--- src/rtl/prbs_pkg.sv ---
// Shared definitions for the degree-7 PRBS generator/checker pair.
package prbs_pkg;

    typedef enum logic {
        HUNT   = 1'b0,
        LOCKED = 1'b1
    } prbs_state_e;

    localparam int PRBS_DEGREE   = 7;
    localparam int PRBS_TAP      = 1;
    localparam int ERR_CNT_WIDTH = 16;
    localparam logic [ERR_CNT_WIDTH-1:0] ERR_CNT_MAX = '1;

endpackage

--- src/rtl/prbs_sat_cnt.sv ---
// Saturating up-counter: holds at all-ones until cleared.
module prbs_sat_cnt
    import prbs_pkg::*;
#(
    parameter int WIDTH = ERR_CNT_WIDTH
) (
    input  logic             clk,
    input  logic             rst_n,
    input  logic             clr,
    input  logic             inc,
    output logic [WIDTH-1:0] cnt,
    output logic             sat
);

    localparam logic [WIDTH-1:0] CNT_MAX = {WIDTH{1'b1}};

    always_ff @(posedge clk or negedge rst_n) begin
        if (!rst_n) begin
            cnt <= '0;
        end else if (clr) begin
            cnt <= '0;
        end else if (inc && (cnt != CNT_MAX)) begin
            cnt <= cnt + 1'b1;
        end
    end

    assign sat = (cnt == CNT_MAX);

endmodule

--- config.mk ---
export PLATFORM = ihp-sg13g2
export DESIGN_NAME = prbs_sat_cnt
export DESIGN_NICKNAME = d
export VERILOG_FILES = /design/src/rtl/prbs_pkg.sv /design/src/rtl/prbs_sat_cnt.sv
export SDC_FILE = /design/constraint.sdc
export NUM_CORES = 1
export LEC_CHECK = 0
export ABC_CLOCK_PERIOD_IN_PS = 1640
export BUFFER_PORTS_ARGS = -buffer_cell sg13g2_buf_1
export CAP_MARGIN = 20
export CORE_AREA = 18 18 81 84
export CTS_BUF_LIST = sg13g2_buf_4 sg13g2_buf_8
export CTS_CLUSTER_DIAMETER = 150
export DETAILED_ROUTE_END_ITERATION = 10
export DIE_AREA = 0 0 99 102
export PLACE_DENSITY = 0.67
export SLEW_MARGIN = 20
export SYNTH_ARGS = -nofsm -noshare
export SYNTH_HDL_FRONTEND = slang
export SYNTH_SLANG_ARGS = --single-unit
--- constraint.sdc ---
create_clock -name clk -period 1.64 [get_ports clk]
set_input_delay 0.328 -clock clk [delete_from_list [all_inputs] [get_ports clk]]
set_output_delay 0.328 -clock clk [all_outputs]
set_load 0.05 [all_outputs]
--- ihp-sg13g2_excerpts/config.mk ---
# Excerpt of ihp-sg13g2/config.mk
# A value set with ?= is a default, which the design's own settings replace.
export DONT_USE_CELLS += \
sg13g2_lgcp_1 \
sg13g2_sighold \
sg13g2_slgcp_1 \
sg13g2_dfrbp_2
export MIN_ROUTING_LAYER    ?= Metal2
export MAX_ROUTING_LAYER    ?= Metal5
--- ihp-sg13g2_excerpts/tech.lef ---
# Excerpt of ihp-sg13g2/lef/sg13g2_tech.lef
LAYER Metal2
  TYPE ROUTING ;
  DIRECTION VERTICAL ;
  PITCH 0.48 ;
  WIDTH 0.20 ;
END Metal2
LAYER Metal3
  TYPE ROUTING ;
  DIRECTION HORIZONTAL ;
  PITCH 0.42 ;
  WIDTH 0.20 ;
END Metal3
LAYER Metal4
  TYPE ROUTING ;
  DIRECTION VERTICAL ;
  PITCH 0.48 ;
  WIDTH 0.20 ;
END Metal4
LAYER Metal5
  TYPE ROUTING ;
  DIRECTION HORIZONTAL ;
  PITCH 0.42 ;
  WIDTH 0.20 ;
END Metal5
# Excerpt of ihp-sg13g2/lef/sg13g2_stdcell.lef
SITE CoreSite
  CLASS CORE ;
  SIZE 0.48 BY 3.78 ;
END CoreSite
--- ihp-sg13g2_excerpts/setRC.tcl ---
# Excerpt of ihp-sg13g2/setRC.tcl
# Resistance in kohm and capacitance in pF, per um of wire. Final timing uses extracted values instead.
set_layer_rc -layer Metal2 -resistance 2.53519E-03 -capacitance 1.69121E-04
set_layer_rc -layer Metal3 -resistance 1.54329E-03 -capacitance 1.82832E-04
set_layer_rc -layer Metal4 -resistance 6.31424E-04 -capacitance 1.66454E-04
set_layer_rc -layer Metal5 -resistance 6.84051E-04 -capacitance 8.57431E-05
set_wire_rc -signal -resistance 2.07259E-03 -capacitance 1.73072E-04
set_wire_rc -clock -resistance 2.48603E-03 -capacitance 1.44812E-04
--- ihp-sg13g2_excerpts/cells.lib ---
/* Excerpt of the cell library that the flow read, with its values unchanged. Cells: for some kinds
   of gate, the type with the most instances after synthesis of run 1. Some cells of the worst setup
   path after synthesis of run 1 are included. Some of that path's arcs have their delay table, with
   only the index points near the path's slews and loads. Everything else is left out. */
/* ihp-sg13g2/lib/sg13g2_stdcell_typ_1p20V_25C.lib */
library (sg13g2_stdcell_typ_1p20V_25C) {
  delay_model : table_lookup;
  capacitive_load_unit (1,pf);
  leakage_power_unit : "1pW";
  time_unit : "1ns";
  voltage_unit : "1V";
  nom_temperature : 25;
  nom_voltage : 1.2;
  operating_conditions (sg13g2_stdcell_typ_1p20V_25C) {
    process : 1;
    temperature : 25;
    voltage : 1.2;
  }
  lu_table_template (TIMING_DELAY_7x7ds1) {
    variable_1 : input_net_transition;
    variable_2 : total_output_net_capacitance;
  }
  cell (sg13g2_a21oi_1) {
    area : 9.072;
    cell_leakage_power : 114.477;
    pin (Y) {
      direction : "output";
      function : "!((A1*A2)+B1)";
    }
    pin (A1) {
      direction : "input";
      capacitance : 0.00301392;
    }
    pin (A2) {
      direction : "input";
      capacitance : 0.00304949;
    }
    pin (B1) {
      direction : "input";
      capacitance : 0.00287829;
    }
  }
  cell (sg13g2_dfrbpq_1) {
    area : 48.9888;
    cell_leakage_power : 510.516;
    pin (Q) {
      direction : "output";
      function : "IQ";
      timing () {
        related_pin : "CLK";
        timing_sense : non_unate;
        timing_type : rising_edge;
        cell_rise (TIMING_DELAY_7x7ds1) {
          index_1 ("0.0186, 0.0966, 0.174");
          index_2 ("0.0648, 0.108, 0.18");
          values ( \
            "0.336742, 0.456284, 0.655461", \
            "0.374646, 0.494267, 0.693571", \
            "0.400172, 0.519756, 0.718981" \
          );
        }
      }
    }
    pin (CLK) {
      direction : "input";
      capacitance : 0.00276968;
    }
    pin (D) {
      direction : "input";
      capacitance : 0.00141962;
    }
    pin (RESET_B) {
      direction : "input";
      capacitance : 0.00508666;
    }
    ff (IQ,IQN) {
      clear : "RESET_B'";
      clocked_on : "CLK";
      next_state : "D";
    }
  }
  cell (sg13g2_inv_1) {
    area : 5.4432;
    cell_leakage_power : 63.0032;
    pin (Y) {
      direction : "output";
      function : "!(A)";
    }
    pin (A) {
      direction : "input";
      capacitance : 0.00286745;
    }
  }
  cell (sg13g2_nand4_1) {
    area : 10.8864;
    cell_leakage_power : 91.5718;
    pin (Y) {
      direction : "output";
      function : "!(A*B*C*D)";
      timing () {
        related_pin : "B";
        timing_sense : negative_unate;
        timing_type : combinational;
        cell_fall (TIMING_DELAY_7x7ds1) {
          index_1 ("0.174, 0.3294, 0.6408");
          index_2 ("0.001, 0.0234, 0.039");
          values ( \
            "0.115536, 0.311595, 0.435433", \
            "0.142168, 0.366828, 0.495835", \
            "0.179651, 0.458491, 0.602686" \
          );
        }
      }
    }
    pin (A) {
      direction : "input";
      capacitance : 0.00287103;
    }
    pin (B) {
      direction : "input";
      capacitance : 0.00301034;
    }
    pin (C) {
      direction : "input";
      capacitance : 0.00302907;
    }
    pin (D) {
      direction : "input";
      capacitance : 0.00299934;
    }
  }
  cell (sg13g2_nor4_1) {
    area : 10.8864;
    pin (Y) {
      direction : "output";
      function : "!(A+B+C+D)";
      timing () {
        related_pin : "C";
        timing_sense : negative_unate;
        timing_type : combinational;
        cell_rise (TIMING_DELAY_7x7ds1) {
          index_1 ("0.0966, 0.174, 0.3294");
          index_2 ("0.0234, 0.039, 0.0648, 0.108");
          values ( \
            "0.390387, 0.574334, 0.877756, 1.38513", \
            "0.414868, 0.598958, 0.902999, 1.41077", \
            "0.464243, 0.65016, 0.954189, 1.46602" \
          );
        }
      }
    }
    pin (A) {
      direction : "input";
      capacitance : 0.00298675;
    }
    pin (B) {
      direction : "input";
      capacitance : 0.003003;
    }
    pin (C) {
      direction : "input";
      capacitance : 0.00297233;
    }
    pin (D) {
      direction : "input";
      capacitance : 0.00283259;
    }
  }
}
### After elaboration in Yosys (flattened, before gate mapping)

Index checks and enable logic that the tools add are counted.
Widths: inputs -> output; s select.

| word-level totals | value |
|---|---|
| flip-flop bits (word level) | 16 |
| bits of input ports | 4 |
| output and inout port bits | 17 |
| logic and storage cells | 8 |

| cells by class | value |
|---|---|
| add/subtract/negate cells | 1 |
| eq/ne operators | 2 |
| muxes and demuxes | 2 |
| reductions and logical operators | 2 |

Operator list:

| kind | number |
|---|---|
| $mux 16 | 2 |
| $add 16x1->16 const B | 1 |
| $eq 16x16->1 const B | 1 |
| $ne 16x16->1 const B | 1 |
| $reduce_bool 2->1 | 1 |
| $logic_and 1x1->1 | 1 |

### Depth between registers and ports, before layout

Gate-level depths: netlist of run 1.

| logic depth | value |
|---|---|
| depth in word-level cells | 4 |
| gate-level depth with buffers | 4 |
| depth with buffers taken out | 4 |

### Least setup slack after synthesis of run 1

OpenSTA, ideal clock, no wires.

| timing path | value |
|---|---|
| kind | flip-flop to output port |
| start point | register cnt[0] |
| end point | output sat |
| data arrival time | 1.431 ns |
| required time | 1.312 ns |
| slack | -0.119 ns |
| cell stages (with the launch flop) | 3 |
| path buffers | 0 |
| cells stage by stage | dfrbpq_1 -> nand4_1 -> nor4_1 |

| on the way | value |
|---|---|
| word-level cells in the longest chain between the ends | 1 |

Ends and longest elaborated chain:

| element | line | source |
|---|---|---|
| from (decl) | prbs_sat_cnt.sv:11 | `output logic [WIDTH-1:0] cnt,` |
| from (signal assigned) | prbs_sat_cnt.sv:23 | `cnt <= cnt + 1'b1;` |
| $eq 16x16->1 | prbs_sat_cnt.sv:27 | `assign sat = (cnt == CNT_MAX);` |
| to (decl) | prbs_sat_cnt.sv:12 | `output logic sat` |

Every way passes these cells.

### Worst setup path after layout of run 1

Same ends and word-level chain as after synthesis.

### The excerpt's cells in the synthesized netlist of run 1

Cells by type:

| library cell | number | total area (µm²) |
|---|---|---|
| dfrbpq_1 | 16 | 783.8 |
| inv_1 | 8 | 43.5 |
| nand4_1 | 7 | 76.2 |
| a21oi_1 | 6 | 54.4 |
| nor4_1 | 1 | 10.9 |
| types not in the excerpt (19) | 52 | 575.2 |
| total | 90 | 1544.1 |

### Slew, load and delay along the worst setup path after synthesis of run 1

OpenSTA, ideal clock, no wires.

| launch | value |
|---|---|
| kind | flip-flop to output port |
| clock arrival at the launching flip-flop | 0.0000 ns |

Arc by arc:

| library cell | pins | edges | input transition (ns) | load capacitance (pF) | cell delay (ns) |
|---|---|---|---|---|---|
| dfrbpq_1 | CLK -> Q | rise -> rise | 0.0000 | 0.0707 | 0.3440 |
| nand4_1 | B -> Y | rise -> fall | 0.2927 | 0.0203 | 0.3233 |
| nor4_1 | C -> Y | fall -> rise | 0.2812 | 0.0500 | 0.7639 |

| end of the path | value |
|---|---|
| data arrival time | 1.4312 ns |
| required time | 1.3120 ns |
| slack | -0.1192 ns |

==> flow_summary_export.csv, run 1 <==
group,metric,value,unit
status,status,"complete, no violations",
route,antenna_left,0,
route,drt_iter0_markers,52,
clock_tree,cts_tree,"done",
power,p_leak,144,nW
route,route.metal3.wl,1310,um
route,drc,0,
clock_tree,ctsResizeCount,0,
grt,track_usage,0.0439,
grt,grt_pass1_wl,4690,um
grt,grt_overflow,0,
final_layout,area_growth,17.2,%
yosys,synth_cell_type_count,24,
clock_tree,root_buffer,"buf_4",
critical_path,path_max_fanout,8,
sta,final.setup.tns,0,ps
yosys,synth.cell_area,0.00154,mm^2
yosys,syn_avg_cell_area,17.2,um^2
yosys,synthCells,90,
final_layout,layout-drive-gt1-share,0.100,
route,totalWireLength,2840,um
placement,dpl.hpwl,2180,um
clock_tree,cts_hold_buf,0,
placement,place.gp.congestion,0.470,
power,p_comb_frac,0.035,
critical_path,worstPathRequired,1310,ps
route,via_per_inst,6.50,
yosys,ys_seq_area_frac,0.508,
power,p_sw,0.000109,W
floorplanning,die_h,102,um
final_layout,reg.largest.list,"cnt: 16 flops",
yosys,ys_warn_count,1,
run,maxCapViolCount,0,
clock_tree,clk_latency,180,ps
sta,slew-limit-headroom,0.869,
sta,report.final.hold_viol_count,0,
sta,period_needed,1520,ps
critical_path,critPathArrivalTime,1200,ps
yosys,yosysTopAreaCell,"dfrbpq_1",
floorplanning,pin_count,21,
critical_path,critical_path_class,"flop to output pin",
grt,grt_max_degree,9,
critical_path,end_kind,"output pin",
power,clkPwrFrac,0.260,
route,vias,780,
power,internal_power,0.000649,W
final_layout,num_antenna_cells,0,
sta,whs,323,ps
sta,fmax,656,MHz
sta,setup_viol,0,
floorplanning,row_count,17,
floorplanning,initial_core_util,0.385,
clock_tree,cts_setup_buffers,0,
worst_hold_path,hold_path.class,"flop to flop",
sta,finalCritPeriodShare,0.929,
final_layout,largest_reg_flops,16,
clock_tree,cts_buffer_depth,2,
grt,grt_pass1_vias,759,
route,wl_metal4,33,um
yosys,synth_top_area_share,0.508,
power,seq_power_share,0.705,
floorplanning,dieArea,0.0101,mm^2
clock_tree,cts_made_buffers,5,
clock_tree,htreeDepth,2,
final_layout,final_area,0.00181,mm^2
route,wl_metal2,1500,um
sta,worst_slew_pin_slew,328,ps
power,power.density,419,mW/mm^2
floorplanning,nWellTaps,0,
clock_tree,cts.sinks,16,
route,wire_per_inst,23.7,um
clock_tree,clk_pin_slew,40,ps
yosys,syn_nets,94,
yosys,synthTopCellsByArea,"dfrbpq_1 (51%), nand4_1 (4.9%), a221oi_1 (4.7%), a21oi_1 (3.5%), or3_1 (3.3%)",
route,drtPass1Iterations,4,
sta,finalClockSkew,2.06,ps
floorplanning,fp.dieW,99,um
critical_path,start_kind,"flop",
sta,slew_viol_final,0,
floorplanning,coreArea,0.00401,mm^2
yosys,yosys_register_bits,16,
power,p_sw_frac,0.144,
final_layout,nNetsFinal,126,
sta,rsz0062_at_grt,"false",
final_layout,regMostFlops,"cnt",
grt,antenna_found_initial,0,
power,ir_drop,3.14,mV
sta,drv_fanout,0,
placement,postPlaceCellArea,0.00174,mm^2
placement,portBuffers,20,
-- critical path, stage by stage, from the launching register on --
cell and delay, ps:
dfrbpq_1 250, nand4_1 330, nor4_2 180, buf_1 240
-- logic make-up (layout without fill, tap and decap cells) --
family,after synthesis,in the layout,share of synthesized area
buffers and inverters,10,40,0.0376
AND/OR/NAND/NOR,45,45,0.308
AO/OA/AOI/OAI,17,17,0.123
multiplexers,2,2,0.0235
flip-flops,16,16,0.508
-- path summary, 6_finish.rpt --
check / from / to / slack [ps] / cells after the start
max in group asynchronous: rst_n / cnt[10] / 1050 / 2
hold reg to reg: cnt[9] / cnt[9] / 320 / 2
min in group asynchronous: rst_n / cnt[2] / 560 / 2
hold / removal: cnt[9] / cnt[9] / 320 / 2
setup / recovery: cnt[0] / sat / 120 / 3
setup reg to reg: cnt[0] / cnt[13] / 250 / 4
-- through the flow --
stage	power (W)	utilization	setup WS (ps)	instances
finish	0.000758	0.451	116	120
CTS	0.000765	0.451	110	120
global placement	0.000565	0.433	326	115
floorplan	0.000553	-	140	90
global route	0.000786	0.451	8.27	120
detailed placement	0.000566	0.433	272	115
-- synth_stat cells --
library cell,n
a21oi_1,6
and2_1,2
dfrbpq_1,16
a221oi_1,5
nor3_2,2
and3_1,1
nor2_1,5
nor2_2,1
nand4_1,7
inv_1,8
nor4_1,1
mux2_1,2
nor4_2,2
or3_1,4
a21oi_2,1
nand2b_1,1
nand3_1,5
buf_1,2
a21o_1,1
nand2_1,5
o21ai_1,4
and4_1,2
nor2b_1,4
nor3_1,3
-- cell usage in the layout, fill, tap and decap left out, drive strengths merged --
cell type / n
a21o: 1
a21oi: 7
a221oi: 5
and2: 2
and3: 1
and4: 2
buf: 32
dfrbpq: 16
inv: 8
mux2: 2
nand2: 5
nand2b: 1
nand3: 5
nand4: 7
nor2: 6
nor2b: 4
nor3: 5
nor4: 3
o21ai: 4
or3: 4
-- power groups by stage --
stage	clock network, W	registers [W]	logic [W]
after global routing	0.000223	0.000534	0.0000293
after floorplan	0	0.000545	0.00000826
after global placement	0	0.000539	0.0000260
after detailed placement	0	0.000540	0.0000266
final	0.000197	0.000534	0.0000262
after CTS	0.000204	0.000534	0.0000268
-- area by class of cell --
type / count / area, um^2
repair buffers: 27 / 196
flip-flops and latches: 16 / 784
clock buffers: 5 / 72.6
inverters: 8 / 43.5
fillers: 242 / 2200
multi-input cells: 64 / 713
-- routing by layer --
layer | GRT usage | share of wire
Metal4 | 0 | 0.012
Metal5 | 0 | 0
Metal3 | 0.0728 | 0.46
Metal2 | 0.106 | 0.53
No activity file was read; power rests on OpenSTA's default activity.
==> run 2: changes to the inputs <==
--- a/config.mk
+++ b/config.mk
@@ -5,7 +5,7 @@
 export SDC_FILE = /design/constraint.sdc
 export NUM_CORES = 1
 export LEC_CHECK = 0
-export ABC_CLOCK_PERIOD_IN_PS = 1640
+export ABC_CLOCK_PERIOD_IN_PS = 1400
 export BUFFER_PORTS_ARGS = -buffer_cell sg13g2_buf_1
 export CAP_MARGIN = 20
 export CORE_AREA = 18 18 81 84
@@ -13,7 +13,7 @@
 export CTS_CLUSTER_DIAMETER = 150
 export DETAILED_ROUTE_END_ITERATION = 10
 export DIE_AREA = 0 0 99 102
-export PLACE_DENSITY = 0.67
+export PLACE_DENSITY = 0.69
 export SLEW_MARGIN = 20
 export SYNTH_ARGS = -nofsm -noshare
 export SYNTH_HDL_FRONTEND = slang
==> constraint.sdc (replaced) <==
create_clock -name clk -period 1.4 [get_ports clk]
set_input_delay 0.28 -clock clk [delete_from_list [all_inputs] [get_ports clk]]
set_output_delay 0.28 -clock clk [all_outputs]
set_load 0.05 [all_outputs]
==> flow_summary_export.csv, run 2 (same netlist as run 1, synthesis figures left out) <==
group,metric,value,unit
critical_path,path_max_fanout,4,
clock_tree,root_buffer,"buf_4",
power,p_comb_frac,0.035,
sta,period_needed,1290,ps
final_layout,layout-drive-gt1-share,0.164,
final_layout,reg.largest.list,"cnt: 16 flops",
grt,grt_max_degree,9,
critical_path,critPathArrivalTime,1010,ps
sta,report.final.hold_viol_count,0,
grt,grt_pass1_wl,5190,um
clock_tree,cts.sinks,16,
critical_path,reg2reg_depth,5,
placement,place.gp.congestion,0.488,
floorplanning,dieArea,0.0101,mm^2
route,drtPass1Iterations,4,
final_layout,n_fill_cell,254,
clock_tree,cts_made_buffers,5,
critical_path,path_delay_family,"simple AND/OR/NAND/NOR gates",
final_layout,layout_commonest_cell,"buf_1",
final_layout,regMostFlops,"cnt",
critical_path,path_common_cell,"and2_1",
status,status,"complete, no violations",
placement,dp_cells,119,
final_layout,nNetsFinal,131,
final_layout,layoutNonFillerInstCount,128,
route,wl_metal4,54,um
sta,slew-limit-headroom,0.875,
grt,grt_overflow,0,
floorplanning,coreArea,0.00401,mm^2
sta,fmax,774,MHz
critical_path,critical_path_class,"flop to output pin",
power,p_sw,0.000141,W
power,power.density,481,mW/mm^2
sta,drv_fanout,0,
clock_tree,cts_buffer_depth,2,
floorplanning,die_h,102,um
route,route.metal3.wl,1290,um
critical_path,cp.depth,5,
final_layout,fin_util,0.472,
route,vias,795,
sta,final.setup.tns,0,ps
sta,finalCritPeriodShare,0.923,
power,p_sw_frac,0.155,
floorplanning,fp.dieW,99,um
critical_path,start_kind,"flop",
power,clkPwrFrac,0.275,
floorplanning,initial_core_util,0.385,
floorplanning,nWellTaps,0,
sta,rsz0062_at_grt,"false",
worst_hold_path,hold_path.class,"input port to asynchronous set/reset pin",
floorplanning,row_count,17,
clock_tree,cts_tree,"done",
final_layout,num_antenna_cells,0,
grt,track_usage,0.0495,
sta,slew_viol_final,0,
route,via_per_inst,6.21,
critical_path,worstPathRequired,1120,ps
power,ir_drop,2.59,mV
critical_path,crit_buf_inv,1,
power,internal_power,0.000769,W
run,maxCapViolCount,0,
clock_tree,clk_latency,190,ps
power,p_leak,137,nW
sta,worst_slew_pin_slew,314,ps
route,wl_metal2,1860,um
critical_path,cp_slowest_cell,"dfrbpq_1",
route,totalWireLength,3200,um
power,seq_power_share,0.690,
sta,setup_viol,0,
final_layout,final_cell_mix,"buf_1 (31), inv_1 (11), dfrbpq_2 (8), dfrbpq_1 (8), nand4_1 (7)",
route,drt_iter0_markers,70,
critical_path,critPathMaxStageDelay,220,ps
critical_path,crit_chain,"and2_1 > and2_1 > nand3_1 > nor4_2 > buf_8",
route,drc,0,
sta,finalClockSkew,1.89,ps
final_layout,area_growth,22.6,%
grt,grt_pass1_vias,789,
clock_tree,htreeDepth,2,
route,antenna_left,0,
grt,antenna_found_initial,0,
final_layout,largest_reg_flops,16,
clock_tree,clk_pin_slew,40,ps
floorplanning,pin_count,21,
route,wire_per_inst,25.0,um
clock_tree,cts_hold_buf,0,
placement,dpl.hpwl,2420,um
placement,portBuffers,20,
critical_path,end_kind,"output pin",
-- run 2: what timing repair did --
| item | CTS | global route |
|---|---|---|
| setup buffers | 0 | 1 |
| setup endpoints to repair | 1 | 1 |
| resized for setup | 1 | 3 |
| pin swaps | 0 | 2 |
-- run 2: through the flow --
stage               setup slack, ps  hold WS (ps)  power, W  cell area [um^2]
finish                          108           288  0.000910              1890
global route                   7.21           276  0.000937              1890
CTS                            33.3           283  0.000914              1870
detailed placement              154           317  0.000666              1780
global placement                183           315  0.000665              1780
floorplan                      10.5           377  0.000650              1570
-- run 2: cell type report --
cell class / count / area [um^2] / area share
Timing Repair Buffer: 32 / 249 / 0.131
Clock inverter: 3 / 16.3 / 0.00863
Inverter: 8 / 43.5 / 0.0230
Clock buffer: 5 / 72.6 / 0.0384
Multi-Input combinational cell: 64 / 713 / 0.377
Sequential cell: 16 / 798 / 0.422
-- run 2: power groups by stage --
stage / Clock (W) / Sequential (W) / Combinational [W]
after global routing: 0.000275 / 0.000627 / 0.0000344
after CTS: 0.000255 / 0.000627 / 0.0000318
after global placement: 0 / 0.000634 / 0.0000311
final: 0.000251 / 0.000628 / 0.0000318
after floorplan: 0 / 0.000640 / 0.00000963
after detailed placement: 0 / 0.000635 / 0.0000316
-- run 2: worst paths after layout --
kind | from | slack [ps] | endpoint
min in group clk | clr | 320 | cnt[15]
max in group asynchronous | rst_n | 810 | cnt[2]
min reg2reg | cnt[6] | 330 | cnt[6]
max reg2reg | cnt[1] | 120 | cnt[13]
max | cnt[8] | 110 | sat
min | rst_n | 290 | cnt[12]
-- run 2: layer usage --
layer   global-route usage  share of wire  vias to the layer above
Metal1                   -              -                      424
Metal3              0.0710           0.40                       11
Metal5                   0              0                        -
Metal2               0.134           0.58                      360
Metal4                   0          0.017                        0
==> run 3: changes to the inputs <==
--- a/config.mk
+++ b/config.mk
@@ -8,12 +8,11 @@
 export ABC_CLOCK_PERIOD_IN_PS = 1400
 export BUFFER_PORTS_ARGS = -buffer_cell sg13g2_buf_1
 export CAP_MARGIN = 20
-export CORE_AREA = 18 18 81 84
+export CORE_UTILIZATION = 30
 export CTS_BUF_LIST = sg13g2_buf_4 sg13g2_buf_8
 export CTS_CLUSTER_DIAMETER = 150
 export DETAILED_ROUTE_END_ITERATION = 10
-export DIE_AREA = 0 0 99 102
-export PLACE_DENSITY = 0.69
+export PLACE_DENSITY = 0.56
 export SLEW_MARGIN = 20
 export SYNTH_ARGS = -nofsm -noshare
 export SYNTH_HDL_FRONTEND = slang
==> flow_summary_export.csv, run 3 (same netlist as run 1, synthesis figures left out) <==
group,metric,value,unit
status,status,"complete, no violations",
worst_hold_path,hold_path.class,"input port to flop",
sta,fmax,765,MHz
grt,grt_pass1_vias,784,
run,maxCapViolCount,0,
critical_path,critPathArrivalTime,1030,ps
grt,grt_overflow,0,
critical_path,end_kind,"output pin",
power,power.density,478,mW/mm^2
critical_path,start_kind,"flop",
grt,antenna_found_initial,0,
sta,setup_viol,0,
clock_tree,cts_hold_buf,0,
power,p_leak,188,nW
floorplanning,coreArea,0.00483,mm^2
clock_tree,root_buffer,"buf_4",
clock_tree,clk_pin_slew,40,ps
route,wire_per_inst,23.6,um
placement,dpl.hpwl,2400,um
sta,report.final.hold_viol_count,0,
floorplanning,pin_count,21,
sta,finalClockSkew,6.11,ps
critical_path,cp_slowest_cell,"nand4_1",
final_layout,largest_reg_flops,16,
placement,place.gp.congestion,0.491,
final_layout,regMostFlops,"cnt",
clock_tree,cts_buffer_depth,2,
route,antenna_left,0,
grt,grt_pass1_wl,4880,um
critical_path,critPathMaxStageDelay,280,ps
final_layout,layout_commonest_cell,"buf_1",
critical_path,path_max_fanout,7,
final_layout,nNetsFinal,131,
sta,final.setup.tns,0,ps
critical_path,crit_chain,"nand4_1 > nor4_2 > buf_8",
final_layout,area_growth,22.7,%
sta,drv_fanout,0,
route,via_per_inst,6.09,
sta,slew_viol_final,0,
route,drtPass1Iterations,4,
critical_path,worstPathRequired,1120,ps
grt,track_usage,0.0413,
final_layout,reg.largest.list,"cnt: 16 flops",
final_layout,fin_util,0.392,
sta,period_needed,1310,ps
route,drt_iter0_markers,23,
sta,finalCritPeriodShare,0.933,
route,drc,0,
clock_tree,cts.sinks,16,
floorplanning,initial_core_util,0.319,
floorplanning,row_count,18,
clock_tree,clk_latency,180,ps
route,vias,779,
floorplanning,dieArea,0.0114,mm^2
critical_path,critical_path_class,"flop to output pin",
floorplanning,nWellTaps,0,
power,ir_drop,5.93,mV
clock_tree,htreeDepth,2,
route,totalWireLength,3020,um
grt,grt_max_degree,9,
floorplanning,die_h,107,um
critical_path,ff2ff_setup_slack,160,ps
floorplanning,fp.dieW,107,um
sta,worst_slew_pin_slew,277,ps
final_layout,layout-drive-gt1-share,0.172,
placement,portBuffers,20,
final_layout,num_antenna_cells,0,
sta,rsz0062_at_grt,"false",
clock_tree,cts_tree,"done",
sta,slew-limit-headroom,0.889,
clock_tree,cts_setup_buffers,0,
final_layout,final_cell_mix,"buf_1 (30), inv_1 (11), dfrbpq_2 (8), dfrbpq_1 (8), nand4_1 (7)",
clock_tree,cts_made_buffers,5,
run 3: cell types whose count changed in the layout (fill, tap and decap cells not counted):
| cell | previous run | this run |
|---|---|---|
| buf_2 | 0 | 1 |
| buf_1 | 31 | 30 |
run 3: worst paths after layout:
kind,cells after the start,from,to
max,3,cnt[12],sat
min,2,clr,cnt[15]
max reg2reg,5,cnt[12],cnt[4]
min reg2reg,2,cnt[15],cnt[15]
max in group asynchronous,2,rst_n,cnt[13]
min in group asynchronous,2,rst_n,cnt[6]
run 3: through the flow:
step | instance area, um^2 | std cells | worst slack (ps) | total power (W) | hold WS [ps]
after floorplan | 1570 | 90 | 10.5 | 0.000650 | 377
after global placement | 1790 | 120 | 196 | 0.000666 | 315
after detailed placement | 1790 | 120 | 169 | 0.000667 | 320
after CTS | 1880 | 128 | 29.5 | 0.000913 | 332
after global routing | 1890 | 128 | 0.353 | 0.000936 | 329
final | 1890 | 128 | 93.4 | 0.000905 | 323
run 3: final cells by class:
class                      count  area [um^2]
fill                         329         2940
sequential                    16          798
multi-input combinational     64          713
timing repair buffer          32          250
clock buffer                   5         72.6
inverter                       8         43.5
clock inverter                 3         16.3
run 3: critical path, delay by kind of cell, from the launching register on:
| kind | cells | cell delay (ps) |
|---|---|---|
| simple gates | 2 | 500 |
| flops | 1 | 220 |
| buf+inv | 1 | 130 |
run 3: metal layers:
| layer | vias to the layer above | wire, um | global-route usage |
|---|---|---|---|
| Metal5 | - | 0 | 0 |
| Metal2 | 345 | 1760 | 0.108 |
| Metal1 | 422 | - | - |
| Metal4 | 0 | 31 | 0 |
| Metal3 | 12 | 1240 | 0.0624 |
run 3: repair_timing:
| item | 4_1_cts | 5_1_grt |
|---|---|---|
| setup endpoints to repair | 1 | 1 |
| resized for setup | 1 | 3 |
| pin swaps | 0 | 2 |
| cloned | 0 | 0 |
run 3: where the power goes:
group	total [W]	internal, W	switching (W)
Sequential	0.000628	0.000624	0.00000442
Combinational	0.0000309	0.00000767	0.0000233
Clock	0.000246	0.000137	0.000109
Total	0.000905	0.000769	0.000137
